## src/rtl/systolic_seq.sv

```systemverilog
// -----------------------------------------------------------------------------
// systolic_seq
//
// Command sequencer for a 2x2 systolic multiply array. For one accepted
// command of length K it:
//   1. streams four K-word vectors out of a word buffer (A row 0, A row 1,
//      B col 0, B col 1) and presents each word to the array with the
//      matching write enable one cycle after the buffer read,
//   2. pulses start for one cycle,
//   3. waits for every PE to report completion on se (first report wins),
//      or gives up after TMO cycles,
//   4. writes the four PE results back to the buffer,
//   5. pulses done.
//
// Parameters
//   ADR_W   buffer word-address width (addresses wrap modulo 2^ADR_W)
//   TMO     watchdog limit, in cycles spent in WAIT (must be >= 1)
//
// Ports
//   clk, rst                        clock, synchronous active-high reset
//   cmd_valid/cmd_ready             command handshake (ready only in IDLE)
//   cmd_len                         vector length K (0 is rejected)
//   cmd_abase/cmd_bbase/cmd_sbase   A source, B source, result bases
//   buf_ren/buf_radr/buf_rdata      buffer read port, data one cycle later
//   buf_wen/buf_wadr/buf_wdata      buffer write port
//   a_in0/a_in1/b_in0/b_in1         array operand inputs (same word on all)
//   awe0/awe1/bwe0/bwe1             per-row/column operand write enables
//   start, max_cntr                 array start pulse and run length
//   se, sat, s_out                  per-PE done, saturation and result,
//                                   ordered {PE1_1,PE0_1,PE1_0,PE0_0}
//   busy, done                      activity flag and completion pulse
//   err_len, err_sat, err_tmo       K=0, saturation seen, watchdog fired
// -----------------------------------------------------------------------------
module systolic_seq #(
  parameter int ADR_W = 12,
  parameter int TMO   = 1023
) (
  input  logic             clk,
  input  logic             rst,
  input  logic             cmd_valid,
  output logic             cmd_ready,
  input  logic [7:0]       cmd_len,
  input  logic [ADR_W-1:0] cmd_abase,
  input  logic [ADR_W-1:0] cmd_bbase,
  input  logic [ADR_W-1:0] cmd_sbase,
  output logic             buf_ren,
  output logic [ADR_W-1:0] buf_radr,
  input  logic [15:0]      buf_rdata,
  output logic             buf_wen,
  output logic [ADR_W-1:0] buf_wadr,
  output logic [15:0]      buf_wdata,
  output logic [15:0]      a_in0,
  output logic [15:0]      a_in1,
  output logic [15:0]      b_in0,
  output logic [15:0]      b_in1,
  output logic             awe0,
  output logic             awe1,
  output logic             bwe0,
  output logic             bwe1,
  output logic             start,
  output logic [7:0]       max_cntr,
  input  logic [3:0]       se,
  input  logic [3:0]       sat,
  input  logic [63:0]      s_out,
  output logic             busy,
  output logic             done,
  output logic             err_len,
  output logic             err_sat,
  output logic             err_tmo
);

  localparam int TW = (TMO < 2) ? 1 : $clog2(TMO + 1);

  typedef enum logic [3:0] {
    IDLE, LD_A0, LD_A1, LD_B0, LD_B1, FLUSH, START, WAIT, STORE, DONE
  } state_t;

  state_t           state;
  logic [7:0]       idx;        // word index within the current load/store phase
  logic [7:0]       k;          // latched vector length
  logic [ADR_W-1:0] abase;
  logic [ADR_W-1:0] bbase;
  logic [ADR_W-1:0] sbase;
  logic [TW-1:0]    wcnt;       // cycles already spent in WAIT
  logic [3:0]       cap_flag;   // PE result captured (sticky)
  logic [3:0]       cap_sat;    // saturation bit captured with the result
  logic [15:0]      cap_val [4];

  logic [3:0]       flag_n;
  logic [3:0]       sat_n;
  logic [15:0]      word_n [4];
  logic [ADR_W-1:0] k_adr;
  logic [15:0]      op_data;

  assign k_adr = ADR_W'(k);

  // Capture view including this cycle's se, so a PE reporting on the same
  // edge WAIT is left is already counted and its result already usable.
  always_comb begin
    flag_n = cap_flag | se;
    for (int i = 0; i < 4; i++) begin
      if (cap_flag[i]) begin
        word_n[i] = cap_val[i];
        sat_n[i]  = cap_sat[i];
      end else begin
        word_n[i] = s_out[16*i +: 16];
        sat_n[i]  = sat[i];
      end
    end
  end

  // The buffer read port delivers its word one cycle after buf_ren, which is
  // the same cycle the registered write enables go high; the operand bus is
  // therefore the buffer's registered read data, gated to zero when no
  // enable is active so the bus stays quiet outside load cycles and reset.
  assign op_data = (awe0 || awe1 || bwe0 || bwe1) ? buf_rdata : 16'h0000;
  assign a_in0   = op_data;
  assign a_in1   = op_data;
  assign b_in0   = op_data;
  assign b_in1   = op_data;

  // Sequencer: state, counters, captures and every registered output.
  always_ff @(posedge clk) begin
    if (rst) begin
      state     <= IDLE;
      idx       <= 8'd0;
      k         <= 8'd0;
      abase     <= '0;
      bbase     <= '0;
      sbase     <= '0;
      wcnt      <= '0;
      cap_flag  <= 4'd0;
      cap_sat   <= 4'd0;
      for (int i = 0; i < 4; i++) cap_val[i] <= 16'h0000;
      cmd_ready <= 1'b0;
      buf_ren   <= 1'b0;
      buf_radr  <= '0;
      buf_wen   <= 1'b0;
      buf_wadr  <= '0;
      buf_wdata <= 16'h0000;
      awe0      <= 1'b0;
      awe1      <= 1'b0;
      bwe0      <= 1'b0;
      bwe1      <= 1'b0;
      start     <= 1'b0;
      max_cntr  <= 8'd0;
      busy      <= 1'b0;
      done      <= 1'b0;
      err_len   <= 1'b0;
      err_sat   <= 1'b0;
      err_tmo   <= 1'b0;
    end else begin
      buf_ren <= 1'b0;
      buf_wen <= 1'b0;
      start   <= 1'b0;
      done    <= 1'b0;
      // Each read issued last cycle lands on its enable this cycle.
      awe0    <= buf_ren && (state == LD_A0);
      awe1    <= buf_ren && (state == LD_A1);
      bwe0    <= buf_ren && (state == LD_B0);
      bwe1    <= buf_ren && (state == LD_B1);

      case (state)
        IDLE: begin
          cmd_ready <= 1'b1;
          busy      <= 1'b0;
          max_cntr  <= 8'd0;
          if (cmd_valid && cmd_ready) begin
            cmd_ready <= 1'b0;
            busy      <= 1'b1;
            k         <= cmd_len;
            abase     <= cmd_abase;
            bbase     <= cmd_bbase;
            sbase     <= cmd_sbase;
            idx       <= 8'd0;
            wcnt      <= '0;
            cap_flag  <= 4'd0;
            cap_sat   <= 4'd0;
            for (int i = 0; i < 4; i++) cap_val[i] <= 16'h0000;
            err_len   <= 1'b0;
            err_sat   <= 1'b0;
            err_tmo   <= 1'b0;
            if (cmd_len == 8'd0) begin
              state   <= DONE;
              done    <= 1'b1;
              err_len <= 1'b1;
            end else begin
              state    <= LD_A0;
              buf_ren  <= 1'b1;
              buf_radr <= cmd_abase;
            end
          end
        end

        LD_A0, LD_A1, LD_B0, LD_B1: begin
          if (idx == k - 8'd1) begin
            idx <= 8'd0;
            case (state)
              LD_A0: begin
                state    <= LD_A1;
                buf_ren  <= 1'b1;
                buf_radr <= abase + k_adr;
              end
              LD_A1: begin
                state    <= LD_B0;
                buf_ren  <= 1'b1;
                buf_radr <= bbase;
              end
              LD_B0: begin
                state    <= LD_B1;
                buf_ren  <= 1'b1;
                buf_radr <= bbase + k_adr;
              end
              default: begin
                // Last B1 read is out; FLUSH carries its enable.
                state <= FLUSH;
              end
            endcase
          end else begin
            idx      <= idx + 8'd1;
            buf_ren  <= 1'b1;
            buf_radr <= buf_radr + ADR_W'(1);
          end
        end

        FLUSH: begin
          state    <= START;
          start    <= 1'b1;
          max_cntr <= k;
        end

        START: begin
          state <= WAIT;
          wcnt  <= '0;
        end

        WAIT: begin
          cap_flag <= flag_n;
          for (int i = 0; i < 4; i++) begin
            if (se[i] && !cap_flag[i]) begin
              cap_val[i] <= s_out[16*i +: 16];
              cap_sat[i] <= sat[i];
            end
          end
          if (&flag_n) begin
            state     <= STORE;
            idx       <= 8'd0;
            buf_wen   <= 1'b1;
            buf_wadr  <= sbase;
            buf_wdata <= word_n[0];
          end else if (wcnt == TW'(TMO - 1)) begin
            state    <= DONE;
            done     <= 1'b1;
            err_tmo  <= 1'b1;
            err_sat  <= |(sat_n & flag_n);
            max_cntr <= 8'd0;
          end else begin
            wcnt <= wcnt + TW'(1);
          end
        end

        STORE: begin
          if (idx == 8'd3) begin
            state    <= DONE;
            done     <= 1'b1;
            err_sat  <= |cap_sat;
            max_cntr <= 8'd0;
          end else begin
            idx       <= idx + 8'd1;
            buf_wen   <= 1'b1;
            buf_wadr  <= buf_wadr + ADR_W'(1);
            buf_wdata <= cap_val[idx[1:0] + 2'd1];
          end
        end

        DONE: begin
          state     <= IDLE;
          busy      <= 1'b0;
          cmd_ready <= 1'b1;
          max_cntr  <= 8'd0;
        end

        default: begin
          state     <= IDLE;
          busy      <= 1'b0;
          cmd_ready <= 1'b0;
          max_cntr  <= 8'd0;
        end
      endcase
    end
  end

endmodule

```

## config.mk

```make
export PLATFORM = ihp-sg13g2
export DESIGN_NAME = systolic_seq
export DESIGN_NICKNAME = d
export VERILOG_FILES = /design/src/rtl/systolic_seq.sv
export SDC_FILE = /design/constraint.sdc
export NUM_CORES = 1
export LEC_CHECK = 0
export BUFFER_PORTS_ARGS = -buffer_cell sg13g2_buf_4
export CAP_MARGIN = 20
export CORE_MARGIN = 24
export CORE_UTILIZATION = 35
export CTS_BUF_LIST = sg13g2_buf_4
export DETAILED_ROUTE_END_ITERATION = 10
export HOLD_SLACK_MARGIN = 0.1
export PLACE_DENSITY_LB_ADDON = 0.3
export SLEW_MARGIN = 25
export SYNTH_ARGS = -nofsm -noshare
export SYNTH_HDL_FRONTEND = slang
export SYNTH_SLANG_ARGS = --single-unit
```

## constraint.sdc

```tcl
create_clock -name clk -period 4.3 [get_ports clk]
set_input_delay 0.86 -clock clk [delete_from_list [all_inputs] [get_ports clk]]
set_output_delay 0.86 -clock clk [all_outputs]
set_load 0.1 [all_outputs]
```

==> results of run 1 <==
state kept, by name, summed over array words and instances (netlist names), 8 cells and up:
| register | cells |
|---|---|
| buf_wdata | 16 |
| wcnt | 10 |
| buf_wadr | 12 |
| sbase | 12 |
| max_cntr | 8 |
| k | 8 |
| abase | 12 |
| cap_val | 64 |
| idx | 8 |
| bbase | 12 |
| buf_radr | 12 |
critical path, stage by stage, from the launching register on:
cell      delay [ns]
dfrbpq_1        0.23
buf_1           0.14
or2_1           0.20
nor2_1          0.25
nand4_1         0.50
nand2_1         0.36
nor2_1          0.18
buf_1           0.16
buf_1           0.17
a22oi_1         0.12
inv_1           0.04
per-stage QoR:
step	cell area (µm²)	util	setup WS, ns	power (mW)
after global placement	25900	0.434	1.89	4.18
after floorplan	22800	-	1.42	3.84
final	26700	0.447	1.82	5.06
after detailed placement	25900	0.434	1.78	4.20
after CTS	26700	0.447	1.91	5.07
after global routing	26700	0.447	1.66	5.27
metal layers:
metal   share of wire  track usage  vias to the layer above
Metal5              0            0                        -
Metal4          0.026      0.00199                        0
Metal3           0.47        0.134                      186
Metal2           0.50        0.187                     4909
Metal1              -            -                     5715
cells in the final DEF, fill, tap and decap left out, drive strengths merged:
cell      n
nand3b   21
nor4     16
xor2      9
or3       6
nand2   204
inv      94
tiehi   199
buf     423
or2       8
a21oi   174
dfrbpq  199
a221oi   28
o21ai    70
mux2     16
and2     35
xnor2    18
nand4    15
a22oi    73
nand3    35
nor2b    25
a21o     16
and3     12
or4       3
nor2    116
nand2b   14
mux4     16
nor3     32
and4      4
layout make-up:
cell class,count,area [µm²],area share
Clock buffer,49,711,0.0267
Clock inverter,7,38.1,0.00143
Inverter,87,475,0.0178
Multi-Input combinational cell,966,9660,0.362
Sequential cell,199,9750,0.366
Tie cell,199,1440,0.0541
Timing Repair Buffer,374,4590,0.172
power breakdown:
group	total (mW)	internal (mW)	switching (mW)
logic	1.40	0.469	0.931
clock network	0.885	0.423	0.460
registers	2.77	2.68	0.0902
kinds of logic after synthesis:
group                  Yosys count  synth area share
AO/OA/AOI/OAI                  361             0.171
XOR/XNOR                        27            0.0183
buffers and inverters          257            0.0915
flip-flops                     199             0.456
multiplexers                    32            0.0421
other                            1          0.000340
AND/OR/NAND/NOR                546             0.221
worst min-delay path by stage:
stage	start	end	slack (ns)
after global placement	cap_val[2][2]$_SDFFE_PP0P_	cap_val[2][2]$_SDFFE_PP0P_	0.29
after global routing	cap_val[2][12]$_SDFFE_PP0P_	cap_val[2][12]$_SDFFE_PP0P_	0.32
after CTS	sbase[1]$_SDFFE_PP0P_	sbase[1]$_SDFFE_PP0P_	0.31
final	sbase[1]$_SDFFE_PP0P_	sbase[1]$_SDFFE_PP0P_	0.31
after floorplan	sbase[11]$_SDFFE_PP0P_	sbase[11]$_SDFFE_PP0P_	0.28
after detailed placement	sbase[1]$_SDFFE_PP0P_	sbase[1]$_SDFFE_PP0P_	0.29
==> flow_metrics.py, run 1 <==
metrics = {
    "worst_setup_path": {
        "r2r-end": "cap_val[0][14]$_SDFFCE_PN0P_",
        "cp_max_fo": 8,
        "end_kind": "flip-flop",
        "rr_worst_depth": 10,
        "cp-startpoint": "state[0]$_SDFFE_PP0P_",
        "cp-endpoint": "cap_val[0][14]$_SDFFCE_PN0P_",
        "required_ns": 4.59,
        "worstSetupPathType": "reg2reg",
        "r2r-start": "state[0]$_SDFFE_PP0P_",
        "worstPathArrival_ns": 2.76,
        "worst_setup_path_start_kind": "flip-flop",
        "r2r_slack_ns": 1.82,
    },
    "timing": {
        "setup-tns-final_ns": 0,
        "finalHoldViolations": 0,
        "relSlewSlack": 0.788,
        "hold_ws_ns": 0.306,
        "tightest_slew_ns": 0.532,
        "fmax_mhz": 404,
        "slew_violations": 0,
        "fanout_violations": 1,
        "clock_skew_ns": 0.0156,
        "layout_min_cycle_time_ns": 2.48,
        "rsz0062_at_grt": "false",
        "setup_viol": 0,
        "finalCritPeriodShare": 0.576,
    },
    "final_layout": {
        "finalNonFillerCells": 1881,
        "drive_gt1_frac": 0.179,
        "final_nets": 2011,
        "nFillCells": 3685,
        "syn2layout_area_growth_pct": 24.8,
        "diodes": 0,
    },
    "cts": {
        "cts_tree": "done",
        "cts_buffers": 49,
        "cts_setup_buffers": 0,
        "clock_latency_ns": 0.41,
        "cts_buffer_depth": 3,
        "cts_hold_buf": 0,
        "path_clk_slew_ns": 0.05,
        "cts.sinks": 199,
        "cts_resized": 0,
        "clockRootBuffer": "buf_4",
        "htree_levels": 5,
    },
    "floorplan": {
        "n_tap_cell": 0,
        "initial_core_util": 0.358,
        "rows": 64,
        "core_area_um2": 59700,
        "die_y_um": 295,
        "die-area_um2": 87100,
        "fp.dieW_um": 295,
        "ios": 260,
    },
    "pwr": {
        "leakage_nw": 2190,
        "peakVddDrop_mv": 6.45,
        "p_per_area_nw_per_um2": 190,
    },
    "detailed_routing": {
        "wl_metal4_um": 1370,
        "first_pass_iters": 5,
        "wire_per_inst_um": 28.5,
        "vias": 10800,
        "drt-total-wl_um": 53500,
        "viasPerCell": 5.75,
        "drt-initial-drc-count": 534,
        "wl_metal3_um": 25400,
        "ant_nets": 0,
        "route.detailed.drc": 0,
        "wl_metal2_um": 26700,
    },
    "hold_path": {
        "hold_path_class": "reg2reg",
        "hold_path_depth": 2,
    },
    "global_route": {
        "grt_pass1_vias": 11100,
        "grt_overflow": 0,
        "grt_antenna_before_repair": 0,
        "grt_pass1_wl_um": 79700,
        "grtUsageTotal": 0.0794,
        "grt_max_degree": 17,
    },
    "synth": {
        "synth_area_um2": 21400,
        "avgSynthCellArea_um2": 15.0,
        "ys_types": 40,
        "synth_flop_cell": "dfrbpq_1",
        "yosysWarnings": 1,
        "ys_seq_area_frac": 0.456,
        "syn_inst": 1423,
        "yosys-top-cells-area": "dfrbpq_1 (46%), a21oi_1 (7.2%), nand2_1 (6.8%)",
        "synth_top_area_cell": "dfrbpq_1",
        "postSynthRegisterBits": 199,
        "netlist.area_leader.share": 0.456,
        "synthTopCellsByCount": "dfrbpq_1 (199), nand2_1 (199), a21oi_1 (169)",
    },
    "placed_design": {
        "io_buffers": 259,
        "gp_congestion": 0.592,
        "dpl.cell_count": 1825,
        "hpwl_um": 44900,
    },
    "flow_run": {
        "max-cap-violations": 0,
    },
    "status": {
        "violations": "max-fanout violations",
        "status": "finished with violations",
    },
}
Note: power is estimated with default switching activity, not from simulation.
==> run 2, diff against run 1 <==
--- a/config.mk
+++ b/config.mk
@@ -5,6 +5,7 @@
 export SDC_FILE = /design/constraint.sdc
 export NUM_CORES = 1
 export LEC_CHECK = 0
+export ABC_AREA = 1
 export BUFFER_PORTS_ARGS = -buffer_cell sg13g2_buf_4
 export CAP_MARGIN = 20
 export CORE_MARGIN = 24
==> constraint.sdc (replaced) <==
create_clock -name clk -period 2.55 [get_ports clk]
set_input_delay 0.51 -clock clk [delete_from_list [all_inputs] [get_ports clk]]
set_output_delay 0.51 -clock clk [all_outputs]
set_load 0.1 [all_outputs]
==> flow_metrics.py, run 2 <==
metrics = {
    "worst_setup_path": {
        "cpMaxStageDelayCell": "nor3_2",
        "crit_chain": "nor2_2 > inv_1 > nor2_1 > inv_1 > nor3_2 > inv_1 > buf_1 > nor2_1 > buf_1 > buf_2 > buf_1 > nor2_1",
        "worstSetupPathType": "reg2reg",
        "critPathTopFamily": "buffers and inverters",
        "worstPathArrival_ns": 2.52,
        "cp_max_fo": 8,
        "required_ns": 2.83,
        "critPathMaxStageDelay_ns": 0.27,
        "crit_buf_inv": 7,
        "end_kind": "flip-flop",
        "worst_setup_path_start_kind": "flip-flop",
    },
    "synth": {
        "ys_seq_area_frac": 0.502,
        "synth_top_area_cell": "dfrbpq_1",
        "avgSynthCellArea_um2": 14.1,
        "yosysMostFrequentCell": "nand2_1",
        "yosysWarnings": 1,
        "synth_flop_cell": "dfrbpq_1",
        "postSynthRegisterBits": 199,
        "syn_inst": 1373,
        "netlist.area_leader.share": 0.502,
        "ys_types": 31,
        "synth_area_um2": 19400,
        "yosys-top-cells-area": "dfrbpq_1 (50%), nand2_1 (8.9%), o21ai_1 (8.0%)",
        "synthTopCellsByCount": "nand2_1 (237), dfrbpq_1 (199), inv_1 (187)",
    },
    "cts": {
        "clockRootBuffer": "buf_4",
        "htree_levels": 5,
        "cts_buffer_depth": 3,
        "path_clk_slew_ns": 0.05,
        "cts_setup_buffers": 0,
        "cts.sinks": 199,
        "cts_buffers": 49,
        "cts_hold_buf": 0,
        "cts_resized": 0,
        "clock_latency_ns": 0.40,
        "cts_tree": "done",
    },
    "final_layout": {
        "final_nets": 1992,
        "final_common_cell": "buf_4",
        "diodes": 0,
        "largest_registers": "cap_val x64, buf_wdata x16",
        "nFillCells": 3303,
        "syn2layout_area_growth_pct": 29.6,
        "final_cell_mix": "buf_4 (308), nand2_1 (237), dfrbpq_1 (199), tiehi (199), inv_1 (194)",
        "drive_gt1_frac": 0.179,
        "largest_reg_flops": 64,
        "largest_register": "cap_val",
    },
    "global_route": {
        "grt_pass1_vias": 10500,
        "grt_antenna_before_repair": 0,
        "grtUsageTotal": 0.0822,
        "grt_pass1_wl_um": 75700,
        "grt_overflow": 0,
        "grt_max_degree": 17,
    },
    "detailed_routing": {
        "ant_nets": 0,
        "route.detailed.drc": 0,
        "drt-initial-drc-count": 528,
        "first_pass_iters": 4,
        "wl_metal3_um": 23400,
        "viasPerCell": 5.46,
        "vias": 10200,
        "wl_metal4_um": 1520,
        "wl_metal2_um": 25600,
        "wire_per_inst_um": 27.1,
        "drt-total-wl_um": 50500,
    },
    "timing": {
        "clock_skew_ns": 0.0143,
        "setup_viol": 0,
        "tightest_slew_ns": 0.398,
        "slew_violations": 0,
        "layout_min_cycle_time_ns": 2.24,
        "finalCritPeriodShare": 0.878,
        "fmax_mhz": 447,
        "rsz0062_at_grt": "false",
        "finalHoldViolations": 0,
        "relSlewSlack": 0.841,
        "fanout_violations": 1,
        "setup-tns-final_ns": 0,
    },
    "placed_design": {
        "io_buffers": 259,
        "hpwl_um": 42000,
        "gp_congestion": 0.610,
    },
    "status": {
        "status": "finished with violations",
        "violations": "max-fanout violations",
    },
    "pwr": {
        "total_power_mw": 8.50,
        "p_per_area_nw_per_um2": 338,
        "peakVddDrop_mv": 4.52,
        "leakage_nw": 1930,
    },
    "floorplan": {
        "die_y_um": 284,
        "core_area_um2": 54200,
        "rows": 61,
        "fp.dieW_um": 284,
        "die-area_um2": 80400,
        "n_tap_cell": 0,
        "ios": 260,
        "initial_core_util": 0.358,
    },
    "flow_run": {
        "max-cap-violations": 0,
    },
    "hold_path": {
        "hold_path_class": "in2reg",
    },
}
## run 2: changes by cell type after synthesis, moves of 10 or more
cell,delta
nand3_1,+10
nand3b_1,-18
nor3_1,-10
mux4_1,-16
buf_2,-16
mux2_1,-16
inv_1,+101
nand2_1,+38
nand4_1,-11
o21ai_1,+102
and2_1,-32
a21oi_1,-72
buf_1,-21
a22oi_1,-15
## run 2: per-layer routing
layer / part of all wire / track usage
Metal2: 0.51 / 0.198
Metal3: 0.46 / 0.135
Metal4: 0.030 / 0.00170
Metal5: 0.00014 / 0
## run 2: final cells by class
type	count	area [µm²]	area share
Inverter	191	1050	0.0417
Clock buffer	49	711	0.0282
Multi-Input combinational cell	864	7740	0.307
Tie cell	199	1440	0.0574
Sequential cell	199	9750	0.387
Timing Repair Buffer	353	4450	0.177
Clock inverter	7	38.1	0.00151
## run 2: worst paths after layout
path / start / slack, ns / endpoint / depth (start not counted)
worst max-delay path: state[2]$_SDFFE_PP0P_ / 0.31 / cap_val[2][4]$_SDFFE_PP0P_ / 12
worst min register to register: cap_val[3][14]$_SDFFCE_PN0P_ / 0.30 / cap_val[3][14]$_SDFFCE_PN0P_ / 2
worst max register to register: state[2]$_SDFFE_PP0P_ / 0.31 / cap_val[2][4]$_SDFFE_PP0P_ / 12
worst min-delay path: s_out[56] / 0.27 / cap_val[3][8]$_SDFFCE_PN0P_ / 3
## run 2: kinds of logic after synthesis
| group | share of synthesized area |
|---|---|
| DFF | 0.502 |
| xor gates and xnor gates | 0.0194 |
| other | 0.000374 |
| buffers and inverters | 0.0995 |
| AOI/OAI and AO/OA | 0.181 |
| and+or+nand+nor | 0.198 |
## run 2: tightest hold or removal path, stage by stage
cell and delay [ns]:
buf_4 0.06, inv_1 0.03, o21ai_1 0.05
## run 2: where the power goes
part	internal [mW]	switching (mW)
Combinational	0.658	1.66
Sequential	4.56	0.130
Clock	0.714	0.779
Total	5.93	2.57
## run 2: through the flow
step / utilization / std cells / hold WS [ns] / area, µm² / worst slack (ns)
final: 0.464 / 1862 / 0.273 / 25200 / 0.310
after global routing: 0.464 / 1862 / 0.219 / 25200 / 0.0562
after CTS: 0.464 / 1862 / 0.244 / 25200 / 0.323
after detailed placement: 0.451 / 1806 / 0.284 / 24400 / 0.343
after global placement: 0.451 / 1806 / 0.278 / 24400 / 0.349
after floorplan: - / 1571 / 0.268 / 20900 / 0.0344
==> run 3, diff against run 2 <==
--- a/config.mk
+++ b/config.mk
@@ -8,7 +8,6 @@
 export ABC_AREA = 1
 export BUFFER_PORTS_ARGS = -buffer_cell sg13g2_buf_4
 export CAP_MARGIN = 20
-export CORE_MARGIN = 24
 export CORE_UTILIZATION = 35
 export CTS_BUF_LIST = sg13g2_buf_4
 export DETAILED_ROUTE_END_ITERATION = 10
==> flow_metrics.py, run 3 (synthesis gave the netlist of run 2 again) <==
metrics = {
    "status": {
        "status": "finished with violations",
        "violations": "max-fanout violations",
    },
    "final_layout": {
        "largest_registers": "cap_val x64, buf_wdata x16",
        "diodes": 0,
        "final_nets": 1998,
        "largest_reg_flops": 64,
        "final_common_cell": "buf_4",
        "final_cell_mix": "buf_4 (309), nand2_1 (237), dfrbpq_1 (199), tiehi (199), inv_1 (194)",
        "syn2layout_area_growth_pct": 29.9,
        "largest_register": "cap_val",
        "drive_gt1_frac": 0.177,
    },
    "timing": {
        "tightest_slew_ns": 0.515,
        "relSlewSlack": 0.794,
        "layout_min_cycle_time_ns": 2.17,
        "setup_ws_ns": 0.383,
        "setup_viol": 0,
        "slew_violations": 0,
        "hold_ws_ns": 0.259,
        "clock_skew_ns": 0.0158,
        "setup-tns-final_ns": 0,
        "fanout_violations": 1,
        "fmax_mhz": 461,
        "finalHoldViolations": 0,
        "rsz0062_at_grt": "false",
        "finalCritPeriodShare": 0.850,
    },
    "hold_path": {
        "hold_path_depth": 3,
        "holdPathEnd": "sbase[10]$_SDFFE_PP0P_",
        "min-delay-start": "cmd_sbase[10]",
        "hold_path_class": "in2reg",
    },
    "floorplan": {
        "die_y_um": 271,
        "ios": 260,
        "fp.dieW_um": 271,
        "core_area_um2": 54200,
        "n_tap_cell": 0,
        "die-area_um2": 73200,
        "rows": 61,
        "initial_core_util": 0.358,
    },
    "detailed_routing": {
        "wire_per_inst_um": 26.5,
        "first_pass_iters": 4,
        "ant_nets": 0,
        "viasPerCell": 5.49,
        "route.detailed.drc": 0,
        "drt-total-wl_um": 49500,
        "vias": 10300,
        "drt-initial-drc-count": 626,
    },
    "pwr": {
        "total_power_mw": 8.50,
        "internal-power_mw": 5.94,
        "leakage_nw": 1930,
        "p_seq_frac": 0.551,
        "switching_share": 0.302,
        "power_frac_clock": 0.176,
        "p_per_area_nw_per_um2": 337,
        "power_switching_mw": 2.57,
        "pwr-share-comb": 0.273,
        "peakVddDrop_mv": 6.97,
    },
    "cts": {
        "clockRootBuffer": "buf_4",
        "htree_levels": 5,
        "cts_buffer_depth": 3,
        "cts.sinks": 199,
        "cts_hold_buf": 0,
        "cts_tree": "done",
        "cts_buffers": 49,
        "cts_resized": 0,
        "cts_setup_buffers": 0,
        "clock_latency_ns": 0.41,
        "path_clk_slew_ns": 0.06,
    },
    "global_route": {
        "grt_pass1_wl_um": 74200,
        "grt_antenna_before_repair": 0,
        "grtUsageTotal": 0.0875,
        "grt_pass1_vias": 10400,
        "grt_overflow": 0,
        "grt_max_degree": 17,
    },
    "worst_setup_path": {
        "worstSetupPathType": "reg2reg",
        "r2r_slack_ns": 0.38,
        "cp_max_fo": 8,
        "rr_worst_depth": 14,
        "end_kind": "flip-flop",
        "required_ns": 2.80,
        "r2r-end": "buf_radr[6]$_SDFFE_PP0P_",
        "worstPathArrival_ns": 2.42,
        "r2r-start": "k[0]$_SDFFE_PP0P_",
        "worst_setup_path_start_kind": "flip-flop",
    },
    "placed_design": {
        "dp_slack_ns": 0.395,
        "io_buffers": 259,
        "gp_congestion": 0.532,
        "hpwl_um": 40900,
    },
    "flow_run": {
        "max-cap-violations": 0,
    },
}
## run 3: how the worst max path moves through the flow
stage,to,from,slack (ns),cells after the start
after CTS,buf_radr[6]$_SDFFE_PP0P_,k[0]$_SDFFE_PP0P_,0.40,14
final,buf_radr[6]$_SDFFE_PP0P_,k[0]$_SDFFE_PP0P_,0.38,14
after global placement,buf_wdata[11]$_SDFFE_PP0P_,se[1],0.46,10
after detailed placement,buf_wdata[10]$_SDFFE_PP0P_,se[1],0.39,10
after floorplan,a_in1[10],awe0$_SDFF_PP0_,0.03,4
after global routing,buf_radr[6]$_SDFFE_PP0P_,k[0]$_SDFFE_PP0P_,0.13,14
## run 3: power groups by stage
stage	Combinational, mW	Sequential [mW]	Clock, mW
2_1_floorplan	1.17	5.17	0
3_3_place_gp	2.30	4.75	0
3_5_place_dp	2.32	4.75	0
4_1_cts	2.33	4.69	1.53
5_1_grt	2.50	4.71	1.66
6_report	2.32	4.69	1.49
## run 3: final cells by class
class,instances,area (µm²)
Multi-Input combinational cell,864,7740
Timing Repair Buffer,359,4500
Clock buffer,49,711
Inverter,191,1050
Sequential cell,199,9750
Fill cell,3296,29000
Tie cell,199,1440
Clock inverter,7,38.1
## run 3: worst max-delay path, stage by stage, from the launching register on
cell and delay (ns):
dfrbpq_1 0.25, nor3_2 0.16, nand2_1 0.12, nor2_2 0.10, nand3_1 0.16, xnor2_1 0.15, nand2b_1 0.10, nor4_1 0.21
nor2_1 0.21, inv_2 0.08, nand2_2 0.11, inv_4 0.06, buf_2 0.12, a221oi_1 0.05, a221oi_1 0.15
## run 3: per-stage QoR
step | cells | area (µm²) | util
after global placement | 1812 | 24500 | 0.451
after CTS | 1868 | 25200 | 0.465
after detailed placement | 1812 | 24500 | 0.451
final | 1868 | 25200 | 0.465
after floorplan | 1571 | 20900 | -
after global routing | 1868 | 25200 | 0.465
## run 3: metal layers
metal / track usage / vias to the layer above / wire length [µm]
Metal5: 0 / - / 0
Metal4: 0.00287 / 0 / 2040
Metal3: 0.141 / 297 / 22300
Metal2: 0.214 / 4556 / 25100
Metal1: - / 5400 / -
